`src/rtl/instr_fetch_pkg.sv`:
```
// instr_fetch_pkg: shared state encoding and constants for the fetch stage.
package instr_fetch_pkg;
    typedef enum logic [1:0] {IDLE, FETCH, WAIT, HOLD} fetch_state_e;
    localparam logic [31:0] NOP              = 32'h0;
    localparam logic [31:0] DEFAULT_RESET_PC = 32'h0000_0000;
endpackage

```
`src/rtl/fetch_skid.sv`:
```
// fetch_skid: one-entry skid register holding a returned word while IF/ID is stalled.
module fetch_skid
    import instr_fetch_pkg::*;
(
    input  logic        clk,
    input  logic        rst,
    input  logic        load,
    input  logic        clear,
    input  logic [31:0] din,
    output logic        valid,
    output logic [31:0] dout
);
    always_ff @(posedge clk or posedge rst) begin
        if (rst) begin
            valid <= 1'b0;
            dout  <= NOP;
        end else if (clear) begin
            valid <= 1'b0;
            dout  <= NOP;
        end else if (load) begin
            valid <= 1'b1;
            dout  <= din;
        end
    end
endmodule

```
`src/rtl/instr_fetch.sv`:
```
// instr_fetch: PC, single-outstanding request FSM and IF/ID register.
module instr_fetch
    import instr_fetch_pkg::*;
#(
    parameter logic [31:0] RESET_PC = DEFAULT_RESET_PC
) (
    input  logic        clk,
    input  logic        rst,
    input  logic        stall,
    input  logic        redirect_valid,
    input  logic [31:0] redirect_pc,
    output logic        imem_req,
    output logic [31:0] imem_addr,
    input  logic        imem_gnt,
    input  logic        imem_rvalid,
    input  logic [31:0] imem_rdata,
    output logic        if_valid,
    output logic [31:0] if_instr,
    output logic [31:0] if_pc,
    output logic [31:0] if_pc_plus4,
    output logic [5:0]  opcode
);
    fetch_state_e state, state_n;
    logic [31:0] pc, pc_n, load_data, skid_data, target;
    logic        squash, squash_n, load, skid_load, skid_clear, skid_valid, if_free;

    assign target      = {redirect_pc[31:2], 2'b00};
    assign imem_req    = (state == FETCH) && !redirect_valid;
    assign imem_addr   = pc;
    assign if_pc_plus4 = if_pc + 32'd4;
    assign opcode      = if_instr[31:26];
    assign if_free     = !if_valid || !stall;

    always_comb begin
        state_n    = state;
        pc_n       = pc;
        squash_n   = squash;
        load       = 1'b0;
        load_data  = imem_rdata;
        skid_load  = 1'b0;
        skid_clear = redirect_valid;
        case (state)
            IDLE:  state_n = FETCH;
            FETCH: begin
                if (redirect_valid) pc_n = target;
                else if (imem_gnt) state_n = WAIT;
            end
            WAIT: begin
                if (redirect_valid) begin
                    pc_n     = target;
                    squash_n = !imem_rvalid;
                    state_n  = imem_rvalid ? FETCH : WAIT;
                end else if (imem_rvalid) begin
                    // A squashed response or a free IF/ID both free the request slot
                    squash_n  = 1'b0;
                    load      = !squash && if_free;
                    skid_load = !squash && !if_free;
                    pc_n      = load ? pc + 32'd4 : pc;
                    state_n   = skid_load ? HOLD : FETCH;
                end
            end
            HOLD: begin
                if (redirect_valid) begin
                    pc_n    = target;
                    state_n = FETCH;
                end else if (!stall) begin
                    load       = skid_valid;
                    load_data  = skid_data;
                    skid_clear = 1'b1;
                    pc_n       = pc + 32'd4;
                    state_n    = FETCH;
                end
            end
        endcase
    end

    always_ff @(posedge clk or posedge rst) begin
        if (rst) begin
            state  <= IDLE;
            pc     <= RESET_PC;
            squash <= 1'b0;
        end else begin
            state  <= state_n;
            pc     <= pc_n;
            squash <= squash_n;
        end
    end

    always_ff @(posedge clk or posedge rst) begin
        if (rst) begin
            if_valid <= 1'b0;
            if_instr <= NOP;
            if_pc    <= 32'h0;
        end else if (redirect_valid || (!load && if_valid && !stall)) begin
            if_valid <= 1'b0;
            if_instr <= NOP;
        end else if (load) begin
            if_valid <= 1'b1;
            if_instr <= load_data;
            if_pc    <= pc;
        end
    end

    fetch_skid u_skid (
        .clk   (clk),
        .rst   (rst),
        .load  (skid_load),
        .clear (skid_clear),
        .din   (imem_rdata),
        .valid (skid_valid),
        .dout  (skid_data)
    );
endmodule
```
`config.mk`:
```
export PLATFORM = ihp-sg13g2
export DESIGN_NAME = instr_fetch
export DESIGN_NICKNAME = d
export VERILOG_FILES = /design/src/rtl/instr_fetch_pkg.sv /design/src/rtl/fetch_skid.sv /design/src/rtl/instr_fetch.sv
export SDC_FILE = /design/constraint.sdc
export NUM_CORES = 1
export LEC_CHECK = 0
export BUFFER_PORTS_ARGS = -buffer_cell sg13g2_buf_2
export CAP_MARGIN = 0
export CORE_ASPECT_RATIO = 0.8
export CORE_MARGIN = 22
export CORE_UTILIZATION = 50
export CTS_CLUSTER_DIAMETER = 80
export DETAILED_ROUTE_END_ITERATION = 8
export GPL_ROUTABILITY_DRIVEN = 0
export PLACE_DENSITY_LB_ADDON = 0.25
export SYNTH_ARGS = -nofsm -noshare
export SYNTH_HDL_FRONTEND = slang
export SYNTH_SLANG_ARGS = --single-unit
```
`constraint.sdc`:
```
create_clock -name clk -period 4.6 [get_ports clk]
set_input_delay 0.69 -clock clk [delete_from_list [all_inputs] [get_ports clk]]
set_output_delay 0.69 -clock clk [all_outputs]
set_load 0.02 [all_outputs]
```
; After elaboration in Yosys (flattened, before gate mapping)
; Index checks and enable logic that the tools add are counted.
[classes]
add_sub_neg = 2
reduce_logical = 23
n_mux = 40
n_eq_ne = 9
bitwise_logic = 1
[ops]
columns = operator, n
row1 = $mux 32, 13
row2 = $pmux 32 s3, 1
row3 = $add 32x3->32 const B, 2
row4 = $mux 1, 16
row5 = $mux 2, 8
row6 = $ne 3x3->1 const B, 3
row7 = $pmux 2 s4, 1
row8 = $logic_not 1->1, 7
row9 = $ne 2x2->1 const B, 3
row10 = $reduce_bool 2->1, 3
row11 = $logic_and 1x1->1, 5
row12 = $reduce_and 5->1, 1
row13 = $eq 2x2->1 const B, 2
row14 = $reduce_and 2->1, 2
row15 = $reduce_and 4->1, 1
row16 = $reduce_bool 3->1, 1
row17 = $eq 2x1->1 const B, 1
row18 = $logic_not 2->1, 1
row19 = $logic_or 1x1->1, 2
row20 = $pmux 1 s2, 1
row21 = $not 1->1, 1
[totals]
elab_cells = 83
ff_bits = 133

; Logic depth before layout (Yosys ltp)
; Gate-level depths: netlist of run 1.
[logic_depth]
depth_word = 12
ltp_mapped = 10
depth_no_buf = 5

; Hierarchy
; From an unflattened synthesis of run 1, not the netlist that was laid out.
[unflattened]
hier_cells = 782
hier_area_um2 = 12856.3
[modules_own_cells]
columns = mod, n_inst, cells_each, area_each_um2, seq_area_each_um2
row1 = instr_fetch, 1, 639, 10051.2, 4702.9
row2 = fetch_skid, 1, 143, 2805.1, 1616.6

; Least setup slack after synthesis of run 1
; Ideal clock, no wire load.
[synth_path]
path_kind = flip-flop to output port
from = register if_pc[2]
to = output if_pc_plus4[22]
path_slack_ns = 2.563
path_buffers = 3
arrival_time_ns = 1.347
path_stages_with_launch = 9
required_ns = 3.910
cell_sequence = dfrbpq_1 > buf_8 > nand4_1 > buf_2 > or3_1 > nor4_2 > buf_8 > nand3_1 > xnor2_1
[synth_between]
elab_chain_cells = 1
[synth_rtl]
columns = element, line_no
row1 = from (decl), instr_fetch.sv:19  ; output logic [31:0] if_pc,
row2 = from (signal assigned), instr_fetch.sv:100  ; if_pc <= pc;
row3 = $add 32x3->32, instr_fetch.sv:30  ; assign if_pc_plus4 = if_pc + 32'd4;
row4 = to (decl), instr_fetch.sv:20  ; output logic [31:0] if_pc_plus4,
; No other way between the ends.

; Worst setup path in the final report of run 1
[layout_path]
from = register if_pc[2]
to = output if_pc_plus4[23]
; The elaborated chain is that of the path after synthesis.

==> flow_metrics.tcl, run 1 <==
set metrics [dict create \
    status "finished with violations" \
    violations_in_the_final_reports "fanout limit" \
    setup.worst_path.start_class "flip-flop" \
    post_cts_resized 0 \
    n_tap_cell 0 \
    clockBufferDepth 3 \
    route.detailed.vias_per_inst 5.970 \
    timing.setup.tns_ps 0 \
    period_minus_slack_ps 2967 \
    syn_inst 767 \
    cpMostUsedCell "nand4_1" \
    cts_buffers 49 \
    grt_pass1_vias 6353 \
    grt_overflow_total 0 \
    min_path_type "reg2reg" \
    die-area_mm2 0.04094 \
    synth-seq-area-share_pct 50.57 \
    timing.setup.critical_path_class "reg2out" \
    floorplan.core_area_mm2 0.02470 \
    cts_hold_buffers 0 \
    port-buffer-count 197 \
    dieHeight_um 185.4 \
    initial_utilization_pct 50.59 \
    critical_path_arrival_ps 2280 \
    critical_path_peak_fanout 8 \
    final-setup-viol-count 0 \
    static_power_due_to_leakage_nw 669.4 \
    postCtsSetupRepairBufs 0 \
    critical_path.endpoint_type "output pin" \
    ys_ff_latch 129 \
    clockRootBuffer "buf_8" \
    drcViolationCount 0 \
    yosys.cell_types.count 32 \
    layout.nets 1096 \
    floorplan.die.width_um 220.8 \
    critical_path.top_delay_family "simple AND/OR/NAND/NOR gates" \
    p_per_area_mw_per_mm2 292.4 \
    timing.clock.skew_ps 4.664 \
    top_level_ports 206 \
    crit_path_cell_trace "nand4_1 > or3_1 > nor4_2 > buf_1 > nand4_1 > xnor2_1 > buf_2" \
    ratio_of_cells_with_drive_above_1_in_the_final_layout_pct 24.49 \
    first_pass_grt_wire_length_mm 43.86 \
    drv_slew 0 \
    post_syn_area_per_cell_um2 16.30 \
    groute.usage.overall_pct 9.225 \
    mostFrequentLayoutCells "buf_2 (197), dfrbpq_1 (129), nand2_1 (107)" \
    maxCapViolations 0 \
    hpwl_mm 22.52 \
    slew_headroom_pct 79.16 \
    initial_antenna_violation_count 0 \
    clock_sinks 129 \
    cts.htree.levels 5 \
    crit_slowest_cell "nand4_1" \
    worst-endpoint-required_ps 3910 \
    clock_latency_ps 360 \
    totalWireLength_mm 28.75 \
    clk_pin_slew_ps 30 \
    critPathMaxStageDelay_ps 450 \
    fmax_mhz 337.0 \
    period_utilization_post_route_pct 64.51 \
    dpl.cell_count 975 \
    power.ir.vdd_worst_mv 3.456 \
    drtPass1Iterations 4 \
    core.rowCount 37 \
    clock_tree_from_tritoncts "done" \
    num_vias 6119 \
    drt-wirelength-per-cell_um 28.05 \
    finalHoldViolations 0 \
    rsz0062_at_grt "false" \
    post_layout_nonfiller_instances 1025 \
    largest_net_degree_at_the_start_of_global_routing 17 \
    layout_commonest_cell "buf_2" \
    growth_of_design_area_from_synthesis_to_finish_pct 25.74 \
    postRouteAntennaNets 0 \
    drv_fanout 1 \
    synthesis.area_mm2 0.01250 \
    synth.yosys.warnings 1 \
    buffers_inverters_on_critical_path 2 \
    starting_drc_count_in_detailed_routing 271 \
    diodes 0 \
    max_slew.worst_pin.slew_ps 522.5 \
]
[path summary, 6_finish.rpt]
check,startpoint,endpoint,slack [ps],cells after the start
max,if_pc[2],if_pc_plus4[23],1630,7
min,squash,squash,300,2
max reg2reg,imem_addr[5],imem_addr[27],2660,7
min reg2reg,squash,squash,300,2
max in group asynchronous,rst,if_pc[19],2890,6
min in group asynchronous,rst,squash,670,2
[layer usage]
layer,routed length (µm),track usage (%)
Metal3,13340,15.43
Metal5,0,0
Metal2,15090,22.25
Metal4,323,0
[cell families (layout without fill, tap and decap cells)]
kind of cell | Yosys count | in the layout | synth area share [%]
AND/OR/NAND/NOR | 283 | 283 | 20.56
multiplexers | 21 | 21 | 3.063
other | 1 | 6 | 0.05807
buffers and inverters | 134 | 387 | 8.290
flip-flops | 129 | 129 | 50.57
XOR/XNOR | 29 | 29 | 3.368
AO/OA/AOI/OAI | 170 | 170 | 14.10
[flip-flops by register name (all words and copies together) (netlist names)]
name          flops
if_instr         32
u_skid.dout      32
if_pc            30
imem_addr        30
state             2
if_valid          1
squash            1
u_skid.valid      1
[worst reg2reg max path: cells and delay by family, from the launching register on]
| kind | cells | stage delay, ps |
|---|---|---|
| and+or+nand+nor | 5 | 1250 |
| buffers and inverters | 2 | 340 |
| DFF | 1 | 220 |
[power breakdown]
group          internal [W]  total, W  switching, W
registers           0.00187   0.00210      0.000224
logic              0.000409   0.00105      0.000645
clock network       0.00103   0.00145      0.000416
total               0.00331   0.00459       0.00129
[Yosys cell counts]
| cell | n | area (µm²) |
|---|---|---|
| buf_8 | 4 | 94.35 |
| xor2_1 | 4 | 58.06 |
| nor4_2 | 4 | 87.09 |
| and4_1 | 8 | 116.1 |
| or4_1 | 6 | 87.09 |
| or3_1 | 2 | 25.40 |
| mux2_1 | 20 | 362.9 |
| and2_1 | 9 | 81.65 |
| nand4_1 | 31 | 337.5 |
| inv_1 | 53 | 288.5 |
| buf_1 | 49 | 355.6 |
| and3_1 | 8 | 101.6 |
| nand3_1 | 41 | 372.0 |
| a21o_1 | 38 | 482.6 |
| buf_2 | 20 | 181.4 |
| dfrbpq_1 | 129 | 6320 |
| a221oi_1 | 1 | 14.52 |
| nor4_1 | 8 | 87.09 |
| o21ai_1 | 38 | 344.7 |
| nand2_1 | 107 | 776.6 |
| nand3b_1 | 2 | 25.40 |
| a21oi_1 | 50 | 453.6 |
| nand2b_1 | 5 | 45.36 |
| xnor2_1 | 25 | 362.9 |
| nor2_1 | 25 | 181.4 |
| buf_4 | 8 | 116.1 |
| nor2b_1 | 4 | 36.29 |
| mux2_2 | 1 | 19.96 |
| nor3_1 | 19 | 172.4 |
| tielo | 1 | 7.258 |
| a22oi_1 | 43 | 466.5 |
| or2_1 | 4 | 36.29 |
[metrics by stage]
step                      power (W)  hold slack (ps)  util [%]  setup WS, ps  instance area [µm²]
final                      0.004595            295.4     63.62          1633                15720
after global routing       0.004791            311.2     63.62          1377                15720
after CTS                  0.004620            298.0     63.62          1622                15720
after detailed placement   0.003169            290.8     57.51          2016                14210
after global placement     0.003157            286.3     57.51          2076                14210
after floorplan            0.002736            269.1         -          1496                12540
[cell type report]
class	count	area, µm²
Fill cell	1257	8989
Sequential cell	129	6320
Multi-Input combinational cell	503	5137
Timing Repair Buffer	284	2419
Clock buffer	49	1504
Inverter	53	288.5
Tie cell	6	43.55
Clock inverter	1	5.443
Power figures use the tool's default switching activity.
==> run 2: changes to the inputs <==
- ABC_AREA: not set -> 1
- clock period: 4.6 -> 3.1 ns (I/O delays scaled with it)
==> run 2 against run 1 <==
  * The flow finishes with violations (fanout limit, setup timing)
  * Routed wire length is 1.8% higher
  * Worst setup slack worse by 1700 ps
  * Combinational power is 93% higher
  * Core utilization is 4.9 points higher
  * Sequential share of layout area is 0.84 points lower
==> flow_metrics.tcl, run 2 <==
set metrics [dict create \
    status "finished with violations" \
    violations_in_the_final_reports "fanout limit, setup timing" \
    layout_commonest_cell "buf_2" \
    maxCapViolations 0 \
    timing.setup.critical_path_class "reg2out" \
    dieHeight_um 182.2 \
    holdPathStages 3 \
    drcViolationCount 0 \
    clock_tree_from_tritoncts "done" \
    dpl.cell_count 1017 \
    ratio_of_cells_with_drive_above_1_in_the_final_layout_pct 25.00 \
    post_syn_area_per_cell_um2 15.10 \
    netlist.top_cell.by_area "dfrbpq_1" \
    synth-seq-area-share_pct 52.91 \
    diodes 0 \
    crit_slowest_cell "dfrbpq_1" \
    hpwl_mm 21.63 \
    final_core_utilization_pct 68.48 \
    netlist_top_cells_area "dfrbpq_1 (53%), o21ai_1 (10%), nand2_1 (6.6%), inv_1 (4.6%), a21oi_1 (4.4%)" \
    drv_fanout 1 \
    starting_drc_count_in_detailed_routing 306 \
    totalWireLength_mm 29.28 \
    ys_ff_latch 129 \
    core.rowCount 36 \
    n_tap_cell 0 \
    die-area_mm2 0.03951 \
    clockRootBuffer "buf_8" \
    cpMostUsedCell "buf_1" \
    p_per_area_mw_per_mm2 455.6 \
    period_minus_slack_ps 3164 \
    timing.clock.skew_ps 7.914 \
    top_level_ports 206 \
    fmax_mhz 316.1 \
    drtPass1Iterations 4 \
    grt_overflow_total 0 \
    drv_slew 0 \
    critPathMaxStageDelay_ps 180 \
    slew_headroom_pct 85.37 \
    groute.usage.overall_pct 9.984 \
    cts_buffers 49 \
    synthesis.area_mm2 0.01194 \
    syn_inst 791 \
    rsz0062_at_grt "true" \
    cts.htree.levels 5 \
    floorplan.core_area_mm2 0.02345 \
    yosys.cell_count.top_type "o21ai_1" \
    critical_path_peak_fanout 2 \
    num_vias 6349 \
    initial_antenna_violation_count 0 \
    clock_sinks 129 \
    layout.nets 1219 \
    min_path_type "in2reg" \
    critical_path.endpoint_type "output pin" \
    setup.worst_path.start_class "flip-flop" \
    finalHoldViolations 0 \
    worst-endpoint-required_ps 2630 \
    grt_pass1_vias 6608 \
    reg2regPathDepth 16 \
    period_utilization_post_route_pct 102.1 \
    floorplan.die.width_um 216.8 \
    dp_worst_setup_slack_ps -72.53 \
    postRouteAntennaNets 0 \
    yosys.cell_types.count 25 \
    worst_hold_slack_ps 278.9 \
    drt-wirelength-per-cell_um 25.51 \
    synth-main-ff-cell "dfrbpq_1" \
    final-setup-viol-count 5 \
    clk_pin_slew_ps 20 \
    route.detailed.vias_per_inst 5.530 \
    synth.top_cell.area_share_pct 52.91 \
    setup_slack_ps -63.91 \
    mostFrequentLayoutCells "buf_2 (202), buf_1 (152), o21ai_1 (135)" \
    synth.yosys.warnings 1 \
    growth_of_design_area_from_synthesis_to_finish_pct 34.44 \
    clockBufferDepth 3 \
    post_synth_most_frequent_cells "o21ai_1 (135), dfrbpq_1 (129), nand2_1 (109), inv_1 (102), a21oi_1 (58)" \
    critical_path_arrival_ps 2700 \
    first_pass_grt_wire_length_mm 45.69 \
    power.ir.vdd_worst_mv 10.51 \
    static_power_due_to_leakage_nw 580.0 \
    port-buffer-count 197 \
    reg.largest.list "if_instr (32), u_skid.dout (32)" \
    initial_utilization_pct 50.94 \
    largest_net_degree_at_the_start_of_global_routing 17 \
    clock_latency_ps 360 \
    max_slew.worst_pin.slew_ps 366.8 \
    post_layout_nonfiller_instances 1148 \
]
## run 2: cell count changes after synthesis, moves of 9 or more
cell,previous run,this run
o21ai_1,38,135
nand3_1,41,15
nor2_1,25,50
a21o_1,38,10
nand2_2,0,9
mux2_1,20,0
nand2b_1,5,43
a22oi_1,43,10
inv_1,53,102
nand4_1,31,6
buf_2,20,0
## run 2: power by group
part           switching, W  total (W)  internal [W]
Clock              0.000613    0.00214       0.00153
Combinational       0.00125    0.00203      0.000779
Sequential         0.000286    0.00314       0.00286
Total               0.00215    0.00732       0.00516
## run 2: timing repair
item / 4_1_cts / 5_1_grt
gates cloned: 0 / 0
hold buffers: 0 / 0
gates resized for setup: 12 / 8
endpoints found under the hold margin: 0 / 0
setup buffers: 93 / 17
setup endpoints to repair: 8 / 11
pin swaps: 14 / 16
## run 2: worst paths after layout
path / start / end / slack (ps)
setup / recovery: if_pc[2] / if_pc_plus4[5] / -60
hold / removal: imem_rdata[31] / u_skid.dout[31] / 280
setup reg to reg: imem_addr[4] / imem_addr[30] / 390
hold reg to reg: if_instr[25] / if_instr[25] / 290
max in group asynchronous: rst / u_skid.dout[0] / 1850
min in group asynchronous: rst / if_instr[20] / 670
## run 2: routing by layer
| layer | share of wire, % | routed length (µm) | track usage [%] | vias to the layer above |
|---|---|---|---|---|
| Metal4 | 2.6 | 764 | 0.6194 | 0 |
| Metal5 | 0 | 0 | 0 | - |
| Metal2 | 52 | 15210 | 24.52 | 2876 |
| Metal3 | 45 | 13310 | 15.88 | 122 |
| Metal1 | - | - | - | 3351 |
## run 2: logic make-up (layout without fill, tap and decap cells)
| group | Yosys count | count (layout) | share of synthesized area [%] |
|---|---|---|---|
| simple gates | 257 | 257 | 17.71 |
| compound gates | 213 | 213 | 16.63 |
| buf+inv | 157 | 509 | 8.507 |
| flops | 129 | 129 | 52.91 |
| xor+xnor | 33 | 33 | 4.010 |
| other cells | 1 | 6 | 0.06076 |
| mux | 1 | 1 | 0.1671 |
## run 2: final cells by class
type / count / area (µm²)
Tie cell: 6 / 43.55
Timing Repair Buffer: 355 / 2959
Clock buffer: 49 / 1504
Fill cell: 1125 / 7392
Sequential cell: 129 / 6321
Inverter: 104 / 571.5
Clock inverter: 1 / 5.443
Multi-Input combinational cell: 504 / 4652
## run 2: worst max-delay path, delay by kind of cell, from the launching register on
family | cells | cell delay, ps
simple gates | 2 | 140
xor+xnor | 1 | 90
buf+inv | 28 | 1930
flops | 1 | 180
## run 2: metrics by stage
step	instance area, µm²	setup TNS [ps]	power, W
2_1_floorplan	11980	0	0.004288
4_1_cts	16120	-60.31	0.007302
6_report	16060	-203.1	0.007316
5_1_grt	16060	-2111	0.007646
3_5_place_dp	13880	-167.3	0.005074
3_3_place_gp	13880	0	0.005034
==> run 3: changes to the inputs <==
- CORE_MARGIN: 22 -> 20
- SYNTH_HIERARCHICAL: not set -> 1
==> run 3 against run 2 <==
  * The run still ends with fanout limit, setup timing unresolved
  * Global-route usage is essentially flat
  * Clock power barely moved
  * Final cell count decreased by 1.3%
  * Register-to-register slack worse by 40 ps
  * Area after synthesis is 3.9% higher
  * Count of clock-buffer cells in the layout stayed put
  * Maximum frequency fell by 2.9%
  * Critical path type unchanged
  * Largest cell class unchanged
  * Largest power group unchanged
==> flow_metrics.tcl, run 3 <==
set metrics [dict create \
    cts_buffers 49 \
    synthesis.area_mm2 0.01241 \
    die-area_mm2 0.03911 \
    netlist_top_cells_area "dfrbpq_1 (51%), o21ai_1 (8.3%), nand2_2 (5.9%), nand2b_1 (4.5%), nand2_1 (3.9%)" \
    floorplan.core_area_mm2 0.02391 \
    max_slew.worst_pin.slew_ps 307.9 \
    yosys.cell_count.top_type "dfrbpq_1" \
    clock_sinks 129 \
    min_path_type "in2reg" \
    drcViolationCount 0 \
    synth-main-ff-cell "dfrbpq_1" \
    power.switching_w 0.002128 \
    route.detailed.vias_per_inst 5.620 \
    dieHeight_um 180.9 \
    period_minus_slack_ps 3259 \
    static_power_due_to_leakage_nw 599.5 \
    synth-seq-area-share_pct 50.92 \
    register_area_mm2 0.006323 \
    timing.setup.tns_ps -592.9 \
    first_pass_grt_wire_length_mm 45.80 \
    critical_path.reg2reg.endpoint "imem_addr[31]" \
    mostFrequentLayoutCells "buf_2 (209), buf_1 (129), dfrbpq_1 (127)" \
    layout_commonest_cell "buf_2" \
    p_seq_share_pct 43.2 \
    synth.top_cell.area_share_pct 50.92 \
    launch_point_of_the_worst_reg_to_reg_path "imem_addr[3]" \
    setup.worst_path.start_class "flip-flop" \
    clock_latency_ps 360 \
    clockRootBuffer "buf_8" \
    core.rowCount 36 \
    area_taken_by_multi_input_logic_gates_mm2 0.005164 \
    critical_path.endpoint_type "output pin" \
    slew_headroom_pct 87.72 \
    drv_fanout 1 \
    p_per_area_mw_per_mm2 444.9 \
    startpoint "if_pc[2]" \
    power.ir.vdd_worst_mv 7.353 \
    diodes 0 \
    top_level_ports 206 \
    groute.usage.overall_pct 10.01 \
    setup_slack_ps -158.9 \
    clk_pin_slew_ps 30 \
    maxCapViolations 0 \
    drtPass1Iterations 4 \
    pwr-share-clk_pct 29.5 \
    drt-wirelength-per-cell_um 26.08 \
    critical_path_peak_fanout 3 \
    worst_hold_slack_ps 278.7 \
    timing.clock.skew_ps 7.989 \
    sw_frac_of_total_pct 29.35 \
    clockBufferDepth 3 \
    ys_ff_latch 129 \
    layout.nets 1204 \
    largest_net_degree_at_the_start_of_global_routing 17 \
    initial_antenna_violation_count 0 \
    initial_utilization_pct 51.92 \
    period_utilization_post_route_pct 105.1 \
    drv_slew 0 \
    grt_pass1_vias 6690 \
    post_synth_most_frequent_cells "dfrbpq_1 (129), o21ai_1 (113), inv_1 (69), nand2_2 (67), nand2_1 (66)" \
    timing.setup.critical_path_class "reg2out" \
    finalHoldViolations 0 \
    n_fill_cell 1151 \
    post_syn_area_per_cell_um2 15.59 \
    post_layout_nonfiller_instances 1133 \
    grt_overflow_total 0 \
    crit_end "if_pc_plus4[30]" \
    fmax_mhz 306.8 \
    port-buffer-count 197 \
    reg.largest.list "if_instr (32), u_skid/dout (32)" \
    n_tap_cell 0 \
    critical_path_arrival_ps 2790 \
    postRouteAntennaNets 0 \
    starting_drc_count_in_detailed_routing 281 \
    timing.hold.worst.start "redirect_pc[3]" \
    worst-endpoint-required_ps 2630 \
    reg2regPathDepth 17 \
    final-setup-viol-count 6 \
    rsz0062_at_grt "true" \
    power_frac_comb_pct 27.3 \
    num_vias 6367 \
    yosys.cell_types.count 27 \
    synth.yosys.warnings 4 \
    status "finished with violations" \
    violations_in_the_final_reports "fanout limit, setup timing" \
    r2r_setup_slack_ps 350 \
    cts.htree.levels 5 \
    ratio_of_cells_with_drive_above_1_in_the_final_layout_pct 31.42 \
    internal_w 0.005123 \
    floorplan.die.width_um 216.2 \
    growth_of_design_area_from_synthesis_to_finish_pct 31.33 \
    cts_hold_buffers 0 \
    totalWireLength_mm 29.55 \
    dpl.cell_count 1029 \
    clock_tree_from_tritoncts "done" \
    syn_inst 796 \
    netlist.top_cell.by_area "dfrbpq_1" \
    hpwl_mm 22.06 \
]
-- run 3: changes by cell type after synthesis, sizes merged, moves of 16 or more --
cell / previous run / this run
nand2b: 43 / 61
inv: 104 / 74
nand3: 15 / 51
o21ai: 135 / 113
nor2: 55 / 34
nor2b: 1 / 17
-- run 3: power by group through the flow --
| stage | clock (W) | combinational (W) | sequential (W) |
|---|---|---|---|
| final | 0.00214 | 0.00198 | 0.00313 |
| after global routing | 0.00223 | 0.00216 | 0.00318 |
| after CTS | 0.00215 | 0.00197 | 0.00312 |
| after detailed placement | 0 | 0.00194 | 0.00313 |
| after global placement | 0 | 0.00192 | 0.00312 |
| after floorplan | 0 | 0.000990 | 0.00331 |
-- run 3: area by class of cell --
cell class / instances / area share, %
timing repair buffer: 339 / 17.46
tie: 6 / 0.2671
sequential: 129 / 38.79
clock buffer: 49 / 9.228
clock inverter: 1 / 0.03339
inverter: 74 / 2.538
multi-input combinational: 535 / 31.68
-- run 3: how the worst min path moves through the flow --
stage	endpoint	slack (ps)	cells after the start
2_1_floorplan	u_skid/dout[10]	270	2
3_3_place_gp	u_skid/dout[1]	270	2
3_5_place_dp	u_skid/dout[22]	280	2
4_1_cts	imem_addr[2]	260	3
5_1_grt	u_skid/dout[10]	250	3
6_report	imem_addr[3]	280	3
-- run 3: per-layer routing --
layer	global-route usage (%)	vias to the layer above	routed length, µm
Metal1	-	3365	-
Metal3	15.73	114	12890
Metal4	0.3823	3	727
Metal2	25.05	2885	15910
Metal5	0	-	24
-- run 3: kinds of logic after synthesis --
family	share of synthesized area (%)
multiplexers	0.3070
AND/OR/NAND/NOR	23.36
other	0.05847
XOR/XNOR	3.976
flip-flops	50.92
AO/OA/AOI/OAI	13.55
buffers and inverters	7.835
-- run 3: what timing repair did --
action                                  CTS  global route
gates resized for setup                  12            13
endpoints found under the setup margin    9            16
pin swaps                                18            18
gates cloned                              0             0
setup buffers                            70            18
-- run 3: metrics by stage --
stage | power [W] | setup WS, ps | util, % | area, µm²
after floorplan | 0.004298 | 214.6 | - | 12450
after global placement | 0.005037 | -36.27 | 59.88 | 14320
after detailed placement | 0.005067 | -201.2 | 59.88 | 14320
after CTS | 0.007231 | -147.1 | 68.32 | 16330
after global routing | 0.007569 | -414.7 | 68.18 | 16300
final | 0.007252 | -158.9 | 68.18 | 16300
-- run 3: critical path: stages (launching register included) --
cell and delay, ps:
dfrbpq_2 190, nand2_2 60, nor2_2 70, nand2_2 70
nor2_2 70, nand2_2 60, nor2_2 90, nand2_2 60
nor2_2 80, nand2_2 70, nor2_2 110, nand2_2 90
nor2_2 100, nand4_1 150, inv_1 60, nand3_1 130
nor2_2 100, buf_1 90, nand3_1 80, buf_4 90
nor3_2 110, nand2_2 80, nor2_2 80, nand3_1 110
xnor2_1 120, buf_2 110
